[config.mk]
export PLATFORM = asap7
export DESIGN_NAME = pythag_leg_solver
export DESIGN_NICKNAME = d
export VERILOG_FILES = /design/src/rtl/pythag_leg_solver.sv
export SDC_FILE = /design/constraint.sdc
export NUM_CORES = 1
export LEC_CHECK = 0
export BUFFER_PORTS_ARGS = -buffer_cell BUFx2_ASAP7_75t_R
export CORE_MARGIN = 2.5
export CORE_UTILIZATION = 60
export CORNER = BC
export CTS_CLUSTER_DIAMETER = 40
export DETAILED_ROUTE_END_ITERATION = 6
export PLACE_DENSITY_LB_ADDON = 0.1
export SETUP_SLACK_MARGIN = 40.0
export SYNTH_ARGS = -nofsm -noshare
export SYNTH_HDL_FRONTEND = slang
export SYNTH_SLANG_ARGS = --single-unit
[constraint.sdc]
# times in ps, capacitances in fF
create_clock -name clk -period 1100 [get_ports clk]
set_input_delay 220 -clock clk [delete_from_list [all_inputs] [get_ports clk]]
set_output_delay 220 -clock clk [all_outputs]
set_load 1 [all_outputs]
[src/rtl/pythag_leg_solver.sv]
// Recovers the missing leg b = sqrt(c^2 - a^2) with shift-add squaring and a restoring bitwise sqrt.
// Optional rounding to nearest under `define PYTHAG_ROUND_EN; the default build returns floor(sqrt).
module pythag_leg_solver #(
    parameter int WIDTH = 8
) (
    input  logic             clk,
    input  logic             rst,
    input  logic             in_valid,
    output logic             in_ready,
    input  logic [WIDTH-1:0] hyp,
    input  logic [WIDTH-1:0] leg,
    output logic             out_valid,
    input  logic             out_ready,
    output logic [WIDTH-1:0] other_leg,
    output logic             err,
    output logic             busy
);
    localparam int CW = (WIDTH > 1) ? $clog2(WIDTH) : 1;

    typedef enum logic [2:0] {IDLE, SQ_HYP, SQ_LEG, SQRT, DONE} state_t;

    state_t              state_q;
    logic [CW-1:0]       cnt_q;
    logic [WIDTH-1:0]    leg_q;
    logic [WIDTH-1:0]    mplr_q;
    logic [2*WIDTH-1:0]  mcand_q;
    logic [2*WIDTH-1:0]  acc_q;
    logic [WIDTH-1:0]    root_q;
    logic [WIDTH+1:0]    rem_q;
    logic [WIDTH-1:0]    other_leg_q;
    logic                out_valid_q;
    logic                err_q;

    logic                last_c;
    logic [2*WIDTH-1:0]  pp_c;
    logic [WIDTH+2:0]    rem_sh_c;
    logic [WIDTH+2:0]    trial_c;
    logic [WIDTH+2:0]    diff_c;
    logic                ge_c;
    logic [WIDTH+1:0]    rem_d;
    logic [WIDTH-1:0]    root_d;
    logic [WIDTH-1:0]    result_d;

    assign last_c = (cnt_q == CW'(WIDTH - 1));
    assign pp_c   = mplr_q[0] ? mcand_q : '0;

    // One sqrt step: bring down the next two bits of D and try subtracting 4r+1.
    // diff_c cannot leave the signed range of WIDTH+3 bits, so its MSB is the borrow.
    assign rem_sh_c = {rem_q[WIDTH:0], acc_q[2*WIDTH-1 -: 2]};
    assign trial_c  = {1'b0, root_q, 2'b01};
    assign diff_c   = rem_sh_c - trial_c;
    assign ge_c     = ~diff_c[WIDTH+2];
    assign rem_d    = ge_c ? diff_c[WIDTH+1:0] : rem_sh_c[WIDTH+1:0];
    assign root_d   = {root_q[WIDTH-2:0], ge_c};

`ifdef PYTHAG_ROUND_EN
    assign result_d = (rem_d > {2'b00, root_d}) ? root_d + WIDTH'(1) : root_d;
`else
    assign result_d = root_d;
`endif

    always_ff @(posedge clk) begin
        if (rst) begin
            state_q     <= IDLE;
            cnt_q       <= '0;
            leg_q       <= '0;
            mplr_q      <= '0;
            mcand_q     <= '0;
            acc_q       <= '0;
            root_q      <= '0;
            rem_q       <= '0;
            other_leg_q <= '0;
            out_valid_q <= 1'b0;
            err_q       <= 1'b0;
        end else begin
            case (state_q)
                IDLE: begin
                    if (in_valid) begin
                        leg_q   <= leg;
                        mcand_q <= {{WIDTH{1'b0}}, hyp};
                        mplr_q  <= hyp;
                        acc_q   <= '0;
                        cnt_q   <= '0;
                        if (leg > hyp) begin
                            // out_valid rises on the following edge, from DONE itself
                            state_q     <= DONE;
                            err_q       <= 1'b1;
                            other_leg_q <= '0;
                        end else begin
                            state_q <= SQ_HYP;
                        end
                    end
                end
                SQ_HYP: begin
                    acc_q <= acc_q + pp_c;
                    if (last_c) begin
                        mcand_q <= {{WIDTH{1'b0}}, leg_q};
                        mplr_q  <= leg_q;
                        cnt_q   <= '0;
                        state_q <= SQ_LEG;
                    end else begin
                        mcand_q <= mcand_q << 1;
                        mplr_q  <= mplr_q >> 1;
                        cnt_q   <= cnt_q + CW'(1);
                    end
                end
                SQ_LEG: begin
                    // Subtracting a's partial products from c^2 never underflows since a <= c.
                    acc_q   <= acc_q - pp_c;
                    mcand_q <= mcand_q << 1;
                    mplr_q  <= mplr_q >> 1;
                    if (last_c) begin
                        root_q  <= '0;
                        rem_q   <= '0;
                        cnt_q   <= '0;
                        state_q <= SQRT;
                    end else begin
                        cnt_q <= cnt_q + CW'(1);
                    end
                end
                SQRT: begin
                    acc_q  <= acc_q << 2;
                    rem_q  <= rem_d;
                    root_q <= root_d;
                    if (last_c) begin
                        other_leg_q <= result_d;
                        err_q       <= 1'b0;
                        out_valid_q <= 1'b1;
                        cnt_q       <= '0;
                        state_q     <= DONE;
                    end else begin
                        cnt_q <= cnt_q + CW'(1);
                    end
                end
                DONE: begin
                    if (!out_valid_q) begin
                        out_valid_q <= 1'b1;
                    end else if (out_ready) begin
                        out_valid_q <= 1'b0;
                        state_q     <= IDLE;
                    end
                end
                default: state_q <= IDLE;
            endcase
        end
    end

    assign in_ready  = (state_q == IDLE);
    assign busy      = (state_q != IDLE);
    assign out_valid = out_valid_q;
    assign other_leg = other_leg_q;
    assign err       = err_q;

endmodule

After elaboration in Yosys (flattened, before gate mapping):

Cells that the tools add are included.
W data, S select, Z words.

* flip-flop bits (word level): 81
* latch bits: 0
* bits in writable memories: 0
* ROM bits: 0
* bits of input ports: 20
* output and inout port bits: 12
* logic and storage cells: 83
* memories: 0

* add/sub/neg operators: 4
* multiply operators: 0
* div/mod/pow operators: 0
* magnitude comparators: 1
* equal/unequal tests: 12
* shift-type cells: 0
* muxes and demuxes: 37
* bitwise logic cells: 1
* reductions and logical operators: 17

Operators with widths (number)
* $mux W16: 4
* $pmux W16 S4: 1
* $mux W8: 6
* $pmux W16 S3: 1
* $pmux W8 S2: 2
* $mux W3: 9
* $pmux W8 S3: 1
* $mux W9: 2
* $pmux W9 S2: 1
* $add A16 B16 Y16: 1
* $sub A16 B16 Y16: 1
* $pmux W3 S5: 1
* $ne A2 B2 Y1 const B: 6
* $reduce_and A2 Y1: 6
* $sub A11 B10 Y11: 1
* $gt A8 B8 Y1: 1
* $reduce_bool A2 Y1: 4
* $eq A3 B2 Y1 const B: 2
* $eq A3 B3 Y1 const B: 2
* $mux W1: 6
* $pmux W3 S2: 1
* $reduce_and A6 Y1: 1
* $reduce_bool A3 Y1: 2
* $pmux W1 S2: 2
* other kinds (8): 8

Logic depth before layout (Yosys ltp):

Gate-level depths: netlist (run 1).

* depth after elaboration: 4
* depth in mapped cells: 19
* gate-level depth less buffers: 18

Worst setup path before layout (run 1):

No wires, ideal clock.

* path kind: in2reg
* start point: in hyp[1]
* end point: reg other_leg_q[1] (netlist: other_leg[1])
* library setup time: 15.3 ps
* arrival: 398.3 ps
* data required time: 1084.7 ps
* slack: 686.3 ps
* stages on the path: 10
* buffers on the path: 0
* path through: INVx1 AO22x1 AO22x1 AOI22x1 MAJx2 MAJx2 OA21x2 OR3x1 OR4x1 NAND2x1

* longest elaborated chain between the ends: 3

Ends and longest elaborated chain
* from (decl): RTL line 10 `input logic [WIDTH-1:0] hyp,`
* $gt A8 B8 Y1: RTL line 84 `if (leg > hyp) begin`
* $ne A2 B1 Y1 (no source line)
* $reduce_and A4 Y1 (no source line)
* to (signal assigned): RTL line 126 `other_leg_q <= result_d;`
* to (decl): RTL line 30 `logic [WIDTH-1:0] other_leg_q;`

No other way between the ends.
A chain may end at the register's enable or synchronous reset.

Final worst setup path (run 1):

* start point: reg state_q[2]
* end point: out in_ready

* longest elaborated chain between the ends: 1

Ends and longest elaborated chain
* from (decl): RTL line 22 `state_t state_q;`
* from (signal assigned): RTL line 64 `state_q <= IDLE;`
* from (signal assigned): RTL line 86 `state_q <= DONE;`
* from (signal assigned): RTL line 90 `state_q <= SQ_HYP;`
* $logic_not A3 Y1: RTL line 148 `assign in_ready = (state_q == IDLE);`
* to (decl): RTL line 9 `output logic in_ready,`

No other way between the ends.

==> results.py, run 1 <==
metrics = {
    "detailed_routing": {
        "num_vias": 5646,
        "first_iter_violations": 160,
        "wl_m2_um": 611,
        "drc_errors": 0,
        "dr.pass1.iters": 4,
        "finalWirelength_um": 1554,
        "avgViaCountPerCell": 7.766,
        "wl_per_cell_um": 2.138,
        "ant_nets": 0,
        "top_layer_used": "M5",
        "wl_m3_um": 776,
        "dr_wl_m4_um": 145,
    },
    "setup_path": {
        "startpoint_type": "flip-flop",
        "cp.depth": 4,
        "worstSetupPathType": "reg2out",
        "reg2reg_from": "state_q[1]$_SDFFE_PP0P_",
        "slowest_delay_ps": 80,
        "critPathRequiredTime_ps": 880,
        "worstPathMaxFanout": 15,
        "arrival_ps": 241,
        "path_delay_family": "flip-flops",
        "path_cells": "INVx1 > OR2x2 > INVx2 > BUFx2",
        "slowest_stage": "DFFHQNx1",
        "startpoint": "state_q[2]$_SDFFE_PP0P_",
        "crit-reg2reg-capture": "acc_q[15]$_SDFFE_PP0P_",
        "endpoint": "in_ready",
        "rrSetupSlack_ps": 661,
        "cp-end-kind": "output pin",
        "reg2reg_depth": 15,
        "critPathBufInv": 3,
    },
    "synth": {
        "post-synth-top-count-cell": "DFFHQNx1",
        "yosysUniqueCellTypes": 50,
        "yosys_warnings": 1,
        "synth_common_cells": "DFFHQNx1, INVx1, OA21x2",
        "synth_top_area_share": 0.2855,
        "synth_compound_area_frac": 0.3174,
        "syn_nets": 666,
        "netlist_area_um2": 82.74,
        "syn-instance-count": 639,
        "synth_comb_area_leader": "compound AO/OA/AOI/OAI gates",
        "synthSimpleGateAreaFrac": 0.1947,
        "synthFlopType": "DFFHQNx1",
        "synth-seq-cells": 81,
        "synth_area_leaders": "DFFHQNx1, OA21x2, XNOR2x2",
        "yosysSeqAreaShare": 0.2855,
        "async_flop_share": 0,
        "post-synth-top-area-cell": "DFFHQNx1",
        "synth_area_per_cell_um2": 0.1295,
        "synth_xor_area_frac": 0.08247,
        "synthAdderAreaFrac": 0.03789,
    },
    "timing": {
        "finalCritPeriodShare": 0.4189,
        "maxSlewHeadroom": 0.1480,
        "setup_tns_ps": 0,
        "drv_slew": 0,
        "fmax_mhz": 2170,
        "hold_viol_final": 0,
        "worst_pin_slew_ps": 272.7,
        "final-setup-viol-count": 0,
        "clock_skew_ps": 2.904,
        "period_needed_ps": 460.8,
        "grt_setup_unrepaired": "no",
        "finalWorstSetupSlack_ps": 639.2,
    },
    "finish": {
        "regArea_um2": 23.62,
        "drive_gt1_frac": 0.4075,
        "fin_nets": 665,
        "num-fill-cells": 665,
        "diodes": 0,
        "final_util": 0.6456,
        "synthToLayoutAreaGrowth_pct": 3.206,
        "multi_input_area_um2": 52.33,
    },
    "min_path": {
        "hold_path.class": "reg2reg",
        "holdCritStartpoint": "mplr_q[2]$_SDFFE_PP0P_",
    },
    "global_route": {
        "track_usage": 0.06781,
        "grt_max_degree": 58,
        "overflow": 0,
        "grt_pass1_wl_um": 2537,
        "grt_pass1_vias": 5199,
    },
    "placed_design": {
        "post-place-ws_ps": 591.5,
        "hpwl_um": 1109,
        "portBuffers": 31,
        "gp_congestion": 0.5399,
    },
    "floorplan": {
        "die_width_um": 16.74,
        "core.rowCount": 42,
        "core_um2": 132.3,
        "die_h_um": 16.74,
        "dieArea_um2": 280.3,
        "start_util": 0.6256,
        "pin_count": 32,
    },
    "pwr": {
        "p_per_area_nw_per_um2": 10190,
        "p_leak_uw": 0.05288,
        "ir_drop_uv": 3703,
    },
    "clock_tree": {
        "clkLatencyLatePin_ps": 49,
        "ctsHoldBuffers": 0,
        "root_buffer": "BUFx4",
        "clockBufferDepth": 2,
        "cts.sink_count": 81,
        "htreeDepth": 3,
        "cts-buffers-inserted": 9,
        "cts_setup_buffers": 0,
        "cts_resized": 0,
        "cts_tree": "done",
        "clk_pin_slew_ps": 20,
    },
    "run_status": {
        "status": "complete, no violations",
    },
    "run": {
        "cap_violations": 0,
    },
}
[sequential cells by signal, indices dropped and copies added (netlist names)]
register,count
out_valid,1
acc_q,16
mcand_q,16
state_q,3
mplr_q,8
leg_q,8
root_q,8
rem_q,9
other_leg,8
cnt_q,3
err,1
[cell type report]
type                    count  area share
well taps                  84     0.02868
repair buffers             32     0.02749
multi-input cells         449      0.6128
flip-flops and latches     81      0.2766
clock buffers              13     0.01759
clock inverters             3    0.002903
inverters                  65     0.03398
[how the worst min path moves through the flow]
stage / end / slack, ps / depth (start not counted)
global placement: mplr_q[7]$_SDFFE_PP0P_ / 40 / 1
detailed placement: mplr_q[3]$_SDFFE_PP0P_ / 40 / 1
CTS: mplr_q[2]$_SDFFE_PP0P_ / 41 / 1
finish: mplr_q[2]$_SDFFE_PP0P_ / 41 / 1
floorplan: mplr_q[6]$_SDFFE_PP0P_ / 39 / 1
global route: mplr_q[6]$_SDFFE_PP0P_ / 42 / 1
[cells in the final DEF, fill, tap and decap left out, drive strengths merged]
cell type,count
AND2,38
OA22,2
OAI22,27
OR4,14
OA33,1
NOR2,20
NOR3,3
OA21,53
OA211,33
AND4,3
OA31,2
AOI211,15
AO221,9
AOI21,7
AO32,4
XNOR2,33
XOR2,9
AO33,1
FA,7
AOI22,2
AO31,4
BUF,45
OAI21,14
AND3,12
DFFHQN,81
AND5,2
AOI221,1
NAND2,42
AO22,2
INV,68
AO211,2
OR3,23
AO21,34
MAJ,13
OR2,17
[stage by stage]
step	instance area, um^2	std cells	hold slack [ps]	power [uW]
after floorplan	82.74	639	38.72	764.6
after global placement	83.65	711	39.90	790.6
after detailed placement	83.65	711	40.33	796.1
after CTS	85.40	727	40.63	869.0
after global routing	85.40	727	42.35	900.5
final	85.40	727	40.59	870.2
[cell families after synthesis]
group | Yosys count
AO/OA/AOI/OAI | 213
AND/OR/NAND/NOR | 174
buffers and inverters | 109
flip-flops | 81
XOR/XNOR | 42
adder cells (fa/ha/maj) | 20
[where the power goes]
group | switching [uW] | internal [uW] | total (uW)
Sequential | 47.9 | 161 | 209
Clock | 42.1 | 33.9 | 76.0
Combinational | 275 | 310 | 585
Total | 365 | 505 | 870
[routing by layer]
layer / global-route usage / vias up
M2: 0.1514 / 3131
M4: 0.02666 / 25
M3: 0.1377 / 279
M6: 0 / 0
M7: 0 / -
M5: 0.01215 / 0
M1: - / 2211
No activity file was read; power rests on OpenSTA's default activity.
==> run 2: changes to the inputs <==
Settings changed: ABC_AREA set to 1, CORE_UTILIZATION 60 to 56.
Clock period 1100 ps to 388 ps, I/O delays scaled along.
==> run 2 against run 1 <==
  * First-iteration DRC count rose by 33%
  * Die area rose by 11%
  * Critical path depth rose by 13
  * Via count rose by 18%
  * Design area rose by 13%
  * Routed wire length rose by 15%
  * Synthesized cell count rose by 25%
  * Sequential share of layout area fell by 3.2 points
  * Core utilization fell by 2.9 points
  * Cell count rose by 28%
  * Highest routed layer unchanged
==> results.py, run 2 <==
metrics = {
    "global_route": {
        "track_usage": 0.06891,
        "grt_max_degree": 42,
        "grt_pass1_wl_um": 2904,
        "grt_pass1_vias": 6204,
        "overflow": 0,
    },
    "synth": {
        "netlist_area_um2": 89.96,
        "synth_area_per_cell_um2": 0.1129,
        "post-synth-top-count-cell": "INVx1",
        "yosys_warnings": 1,
        "synthFlopType": "DFFHQNx1",
        "syn-instance-count": 797,
        "synth_top_area_share": 0.2626,
        "synth-seq-cells": 81,
        "async_flop_share": 0,
        "post-synth-top-area-cell": "DFFHQNx1",
        "synth_common_cells": "INVx1, DFFHQNx1, AO21x1",
        "syn_nets": 824,
        "yosysSeqAreaShare": 0.2626,
        "yosysUniqueCellTypes": 34,
        "synth_area_leaders": "DFFHQNx1, AOI21x1, AO21x1",
    },
    "run": {
        "cap_violations": 0,
    },
    "placed_design": {
        "hpwl_um": 1350,
        "place_inst": 897,
        "gp_congestion": 0.5674,
        "portBuffers": 31,
    },
    "finish": {
        "final_common_cell": "INVx1",
        "regArea_um2": 23.66,
        "finalNonFillerCells": 931,
        "num-fill-cells": 858,
        "synthToLayoutAreaGrowth_pct": 7.633,
        "fin_nets": 861,
        "drive_gt1_frac": 0.2622,
        "diodes": 0,
        "multi_input_area_um2": 57.24,
        "layout_common_cells": "INVx1, DFFHQNx1, AO21x1",
        "top_regs": "acc_q x16, mcand_q x16, rem_q x9",
    },
    "setup_path": {
        "reg2reg_from": "acc_q[15]$_SDFFE_PP0P_",
        "critPathBufInv": 2,
        "path_delay_family": "simple AND/OR/NAND/NOR gates",
        "cp.depth": 17,
        "crit-reg2reg-capture": "rem_q[0]$_SDFFE_PP0P_",
        "worstPathMaxFanout": 7,
        "startpoint_type": "flip-flop",
        "cp_common_cell": "FAx1",
        "startpoint": "acc_q[15]$_SDFFE_PP0P_",
        "reg2reg_depth": 17,
        "worstSetupPathType": "reg2reg",
        "slowest_delay_ps": 46,
        "slowest_stage": "DFFHQNx1",
        "rrSetupSlack_ps": 42,
        "critPathRequiredTime_ps": 432,
        "arrival_ps": 390,
        "path_cells": "NAND2x2 > OA21x2 > OAI22x1 > FAx1 > INVx1 > FAx1 > INVx1 > FAx1 > FAx1 > OR2x2 > AO22x2 > OR2x2 > NAND2x2 > AND2x4 > OA21x2 > AO21x1 > AND2x2",
        "endpoint": "rem_q[0]$_SDFFE_PP0P_",
        "cp-end-kind": "flip-flop",
    },
    "timing": {
        "grt_setup_unrepaired": "yes",
        "setup_tns_ps": 0,
        "maxSlewHeadroom": 0.6476,
        "drv_slew": 0,
        "period_needed_ps": 345.6,
        "clock_skew_ps": 3.704,
        "final-setup-viol-count": 0,
        "worst_pin_slew_ps": 112.8,
        "hold_viol_final": 0,
        "fmax_mhz": 2894,
        "finalCritPeriodShare": 0.8906,
    },
    "floorplan": {
        "dieArea_um2": 312.4,
        "pin_count": 32,
        "die_h_um": 17.67,
        "core.rowCount": 46,
        "start_util": 0.5732,
        "core_um2": 156.9,
        "die_width_um": 17.67,
    },
    "detailed_routing": {
        "first_iter_violations": 213,
        "wl_m3_um": 937,
        "ant_nets": 0,
        "dr.pass1.iters": 4,
        "finalWirelength_um": 1788,
        "drc_errors": 0,
        "wl_m2_um": 682,
        "num_vias": 6655,
        "avgViaCountPerCell": 7.148,
        "wl_per_cell_um": 1.921,
        "dr_wl_m4_um": 128,
    },
    "min_path": {
        "hold_path.class": "reg2reg",
    },
    "clock_tree": {
        "ctsHoldBuffers": 0,
        "cts-buffers-inserted": 9,
        "clockBufferDepth": 2,
        "htreeDepth": 3,
        "root_buffer": "BUFx4",
        "clkLatencyLatePin_ps": 50,
        "cts_tree": "done",
        "cts.sink_count": 81,
        "clk_pin_slew_ps": 20,
    },
    "run_status": {
        "status": "complete, no violations",
    },
}
==> run 2: changes by cell type after synthesis, sizes merged, moves of 17 or more <==
cell   previous run  this run
INV              65       148
AOI21             7        67
NOR2             20        68
AO21             34        76
NAND2            42        77
OAI21            14        49
XNOR2            33         4
OAI22            27         2
OR3              23         2
OA21             53        36
==> run 2: cell families (layout without fill, tap and decap cells) <==
family                     after synthesis  count (layout)  share of synthesized area
AOI/OAI and AO/OA                      287             287                     0.3486
buffers and inverters                  183             225                     0.1047
xor gates and xnor gates                11              11                    0.01961
adders and majority gates                9               9                    0.01880
and+or+nand+nor                        226             226                     0.2457
DFF                                     81              81                     0.2626
==> run 2: area by class of cell <==
| cell class | instances | share of cell area |
|---|---|---|
| clock buffers | 13 | 0.01415 |
| clock inverters | 3 | 0.003012 |
| inverters | 148 | 0.06761 |
| multi-input cells | 533 | 0.5912 |
| flip-flops and latches | 81 | 0.2444 |
| well taps | 92 | 0.02771 |
| repair buffers | 60 | 0.05135 |
| repair inverters | 1 | 0.0006023 |
==> run 2: stage by stage <==
step                      utilization  hold WS, ps  instance area, um^2  worst slack, ps
after floorplan                     -        35.13                90.41            37.00
after global placement         0.5946        36.53                93.31            27.31
after detailed placement       0.5946        37.21                93.31            23.59
after CTS                      0.6093        37.36                95.62            40.04
after global routing           0.6170        38.73                96.83            33.33
final                          0.6170        36.88                96.83            42.45
==> run 2: worst min path at each step <==
stage                startpoint               endpoint  slack, ps  cells after the start
2_1_floorplan  err$_SDFFE_PP0P_       err$_SDFFE_PP0P_         35                      1
3_3_place_gp   err$_SDFFE_PP0P_       err$_SDFFE_PP0P_         37                      1
3_5_place_dp   err$_SDFFE_PP0P_       err$_SDFFE_PP0P_         37                      1
4_1_cts        err$_SDFFE_PP0P_       err$_SDFFE_PP0P_         37                      1
5_1_grt                  leg[1]  leg_q[1]$_SDFFE_PP0P_         39                      2
6_report       err$_SDFFE_PP0P_       err$_SDFFE_PP0P_         37                      1
==> run 2: timing repair <==
action | CTS | global route
pin swaps | 6 | 14
setup buffers | 6 | 11
endpoints found under the setup margin | 10 | 15
cloned | 1 | 0
gates resized for setup | 4 | 2
==> run 2: worst register-to-register path, stage delays in order (launching register included) <==
cell,delay (ps)
DFFHQNx1,46
NAND2x2,14
OA21x2,18
OAI22x1,11
FAx1,17
INVx1,12
FAx1,17
INVx1,14
FAx1,24
FAx1,20
OR2x2,23
AO22x2,23
OR2x2,22
NAND2x2,20
AND2x4,21
OA21x2,15
AO21x1,11
AND2x2,14
==> run 2: routing by layer <==
metal / up-vias / share of wire / global-route usage
M7: - / 0 / 0
M6: 0 / 0 / 0
M5: 0 / 0.022 / 0.01770
M4: 43 / 0.072 / 0.01648
M3: 306 / 0.52 / 0.1468
M2: 3616 / 0.38 / 0.1495
M1: 2690 / - / -
Power of run 2 is not shown: default switching activity piles up to over one toggle a cycle in this logic, so the estimate is an artifact.
==> run 3: changes to the inputs <==
Settings changed: CORE_MARGIN 2.5 to unset.
==> run 3 against run 2 <==
  * Hold slack improved by 0.42 ps
  * Sequential share of layout area shrank 0.051 points
  * Clock skew fell by 0.78 ps
  * Global-route usage is 3.5 points higher
  * Clock-buffer cell count fell by 1
  * Cell count rose by 0.11%
  * Design area is 0.27% higher
  * Flip-flop and latch count unchanged
  * Routed wire length shrank 2.1%
  * Critical endpoint is now rem_q[3]$_SDFFE_PP0P_
  * Critical path depth unchanged
  * Maximum frequency increased by 1.2%
==> results.py, run 3 (synthesis gave the netlist of run 2 again) <==
metrics = {
    "run_status": {
        "status": "complete, no violations",
    },
    "finish": {
        "synthToLayoutAreaGrowth_pct": 7.925,
        "top_regs": "acc_q x16, mcand_q x16, rem_q x9",
        "drive_gt1_frac": 0.2631,
        "fin_nets": 863,
        "diodes": 0,
        "final_util": 0.6186,
        "layout_common_cells": "INVx1, DFFHQNx1, AO21x1",
        "final_common_cell": "INVx1",
    },
    "detailed_routing": {
        "avgViaCountPerCell": 7.005,
        "drc_errors": 0,
        "wl_m2_um": 677,
        "dr_wl_m4_um": 111,
        "first_iter_violations": 94,
        "wl_per_cell_um": 1.879,
        "finalWirelength_um": 1751,
        "dr.pass1.iters": 4,
        "num_vias": 6529,
        "wl_m3_um": 918,
        "ant_nets": 0,
    },
    "clock_tree": {
        "cts_tree": "done",
        "clkLatencyLatePin_ps": 48,
        "root_buffer": "BUFx4",
        "clockBufferDepth": 2,
        "cts.sink_count": 81,
        "clk_pin_slew_ps": 19,
        "cts-buffers-inserted": 9,
        "htreeDepth": 3,
    },
    "floorplan": {
        "dieArea_um2": 215.3,
        "die_width_um": 14.67,
        "core.rowCount": 46,
        "start_util": 0.5732,
        "core_um2": 156.9,
        "die_h_um": 14.67,
        "pin_count": 32,
    },
    "timing": {
        "grt_setup_unrepaired": "yes",
        "setup_tns_ps": 0,
        "period_needed_ps": 341.5,
        "fmax_mhz": 2929,
        "worst_pin_slew_ps": 108.9,
        "final-setup-viol-count": 0,
        "hold_viol_final": 0,
        "finalCritPeriodShare": 0.8801,
        "drv_slew": 0,
        "clock_skew_ps": 2.924,
        "hold_ws_ps": 37.30,
        "maxSlewHeadroom": 0.6598,
    },
    "setup_path": {
        "worstPathMaxFanout": 7,
        "crit-reg2reg-capture": "rem_q[3]$_SDFFE_PP0P_",
        "worstSetupPathType": "reg2reg",
        "cp-end-kind": "flip-flop",
        "critPathRequiredTime_ps": 425,
        "startpoint_type": "flip-flop",
        "rrSetupSlack_ps": 47,
        "arrival_ps": 379,
        "reg2reg_from": "acc_q[15]$_SDFFE_PP0P_",
        "reg2reg_depth": 17,
    },
    "global_route": {
        "grt_pass1_vias": 6360,
        "grt_pass1_wl_um": 2920,
        "grt_max_degree": 42,
        "track_usage": 0.1043,
        "overflow": 0,
    },
    "placed_design": {
        "gp_congestion": 0.5690,
        "portBuffers": 31,
        "hpwl_um": 1329,
    },
    "min_path": {
        "hold_path.class": "reg2reg",
        "holdCritStartpoint": "err$_SDFFE_PP0P_",
        "whs_path_depth": 1,
        "min_to": "err$_SDFFE_PP0P_",
    },
    "run": {
        "cap_violations": 0,
    },
}
run 3: worst max-delay path by stage:
stage	startpoint	to	depth (start not counted)	slack (ps)
2_1_floorplan	acc_q[14]$_SDFFE_PP0P_	rem_q[8]$_SDFFE_PP0P_	18	37
3_3_place_gp	rem_q[0]$_SDFFE_PP0P_	rem_q[8]$_SDFFE_PP0P_	17	28
3_5_place_dp	rem_q[0]$_SDFFE_PP0P_	rem_q[8]$_SDFFE_PP0P_	17	25
4_1_cts	mplr_q[0]$_SDFFE_PP0P_	acc_q[15]$_SDFFE_PP0P_	15	40
5_1_grt	acc_q[15]$_SDFFE_PP0P_	rem_q[3]$_SDFFE_PP0P_	17	36
6_report	acc_q[15]$_SDFFE_PP0P_	rem_q[3]$_SDFFE_PP0P_	17	47
run 3: metal layers:
metal / up-vias / share of wire / track usage
M2: 3537 / 0.39 / 0.2315
M4: 43 / 0.063 / 0.01917
M1: 2692 / - / -
M6: 0 / 0 / 0
M3: 257 / 0.52 / 0.2265
M5: 0 / 0.025 / 0.02424
M7: - / 0 / 0
run 3: layout make-up:
| type | count | area (um^2) |
|---|---|---|
| repair inverters | 1 | 0.05832 |
| fillers | 906 | 59.85 |
| repair buffers | 62 | 5.059 |
| multi-input cells | 533 | 57.23 |
| clock inverters | 3 | 0.2479 |
| inverters | 148 | 6.546 |
| clock buffers | 12 | 1.589 |
| well taps | 92 | 2.683 |
| flip-flops and latches | 81 | 23.68 |
run 3: repair_timing:
item / 4_1_cts / 5_1_grt
setup buffers: 14 / 6
gates cloned: 1 / 0
pin swaps: 8 / 8
gates resized for setup: 4 / 3
hold buffers: 0 / 0
setup endpoints to repair: 15 / 14
run 3: per-stage QoR:
step,instances,cell area [um^2],setup WS [ps]
after floorplan,797,90.41,37.00
after global placement,896,93.22,27.88
after detailed placement,896,93.22,24.56
after CTS,926,96.46,40.09
after global routing,932,97.09,35.90
final,932,97.09,46.53
run 3: worst max-delay path: stages (launching register included):
cell and delay (ps):
DFFHQNx1 46, NAND2x2 14, OA21x2 18, OAI22x1 10, FAx1 16, INVx1 12
FAx1 17, INVx1 14, FAx1 24, FAx1 20, OR2x2 21, AO22x2 21
OR2x2 21, NAND2x2 20, INVx4 11, AO21x1 17, AO21x1 17, AOI21x1 8
Power of run 3 is left out for the same reason.
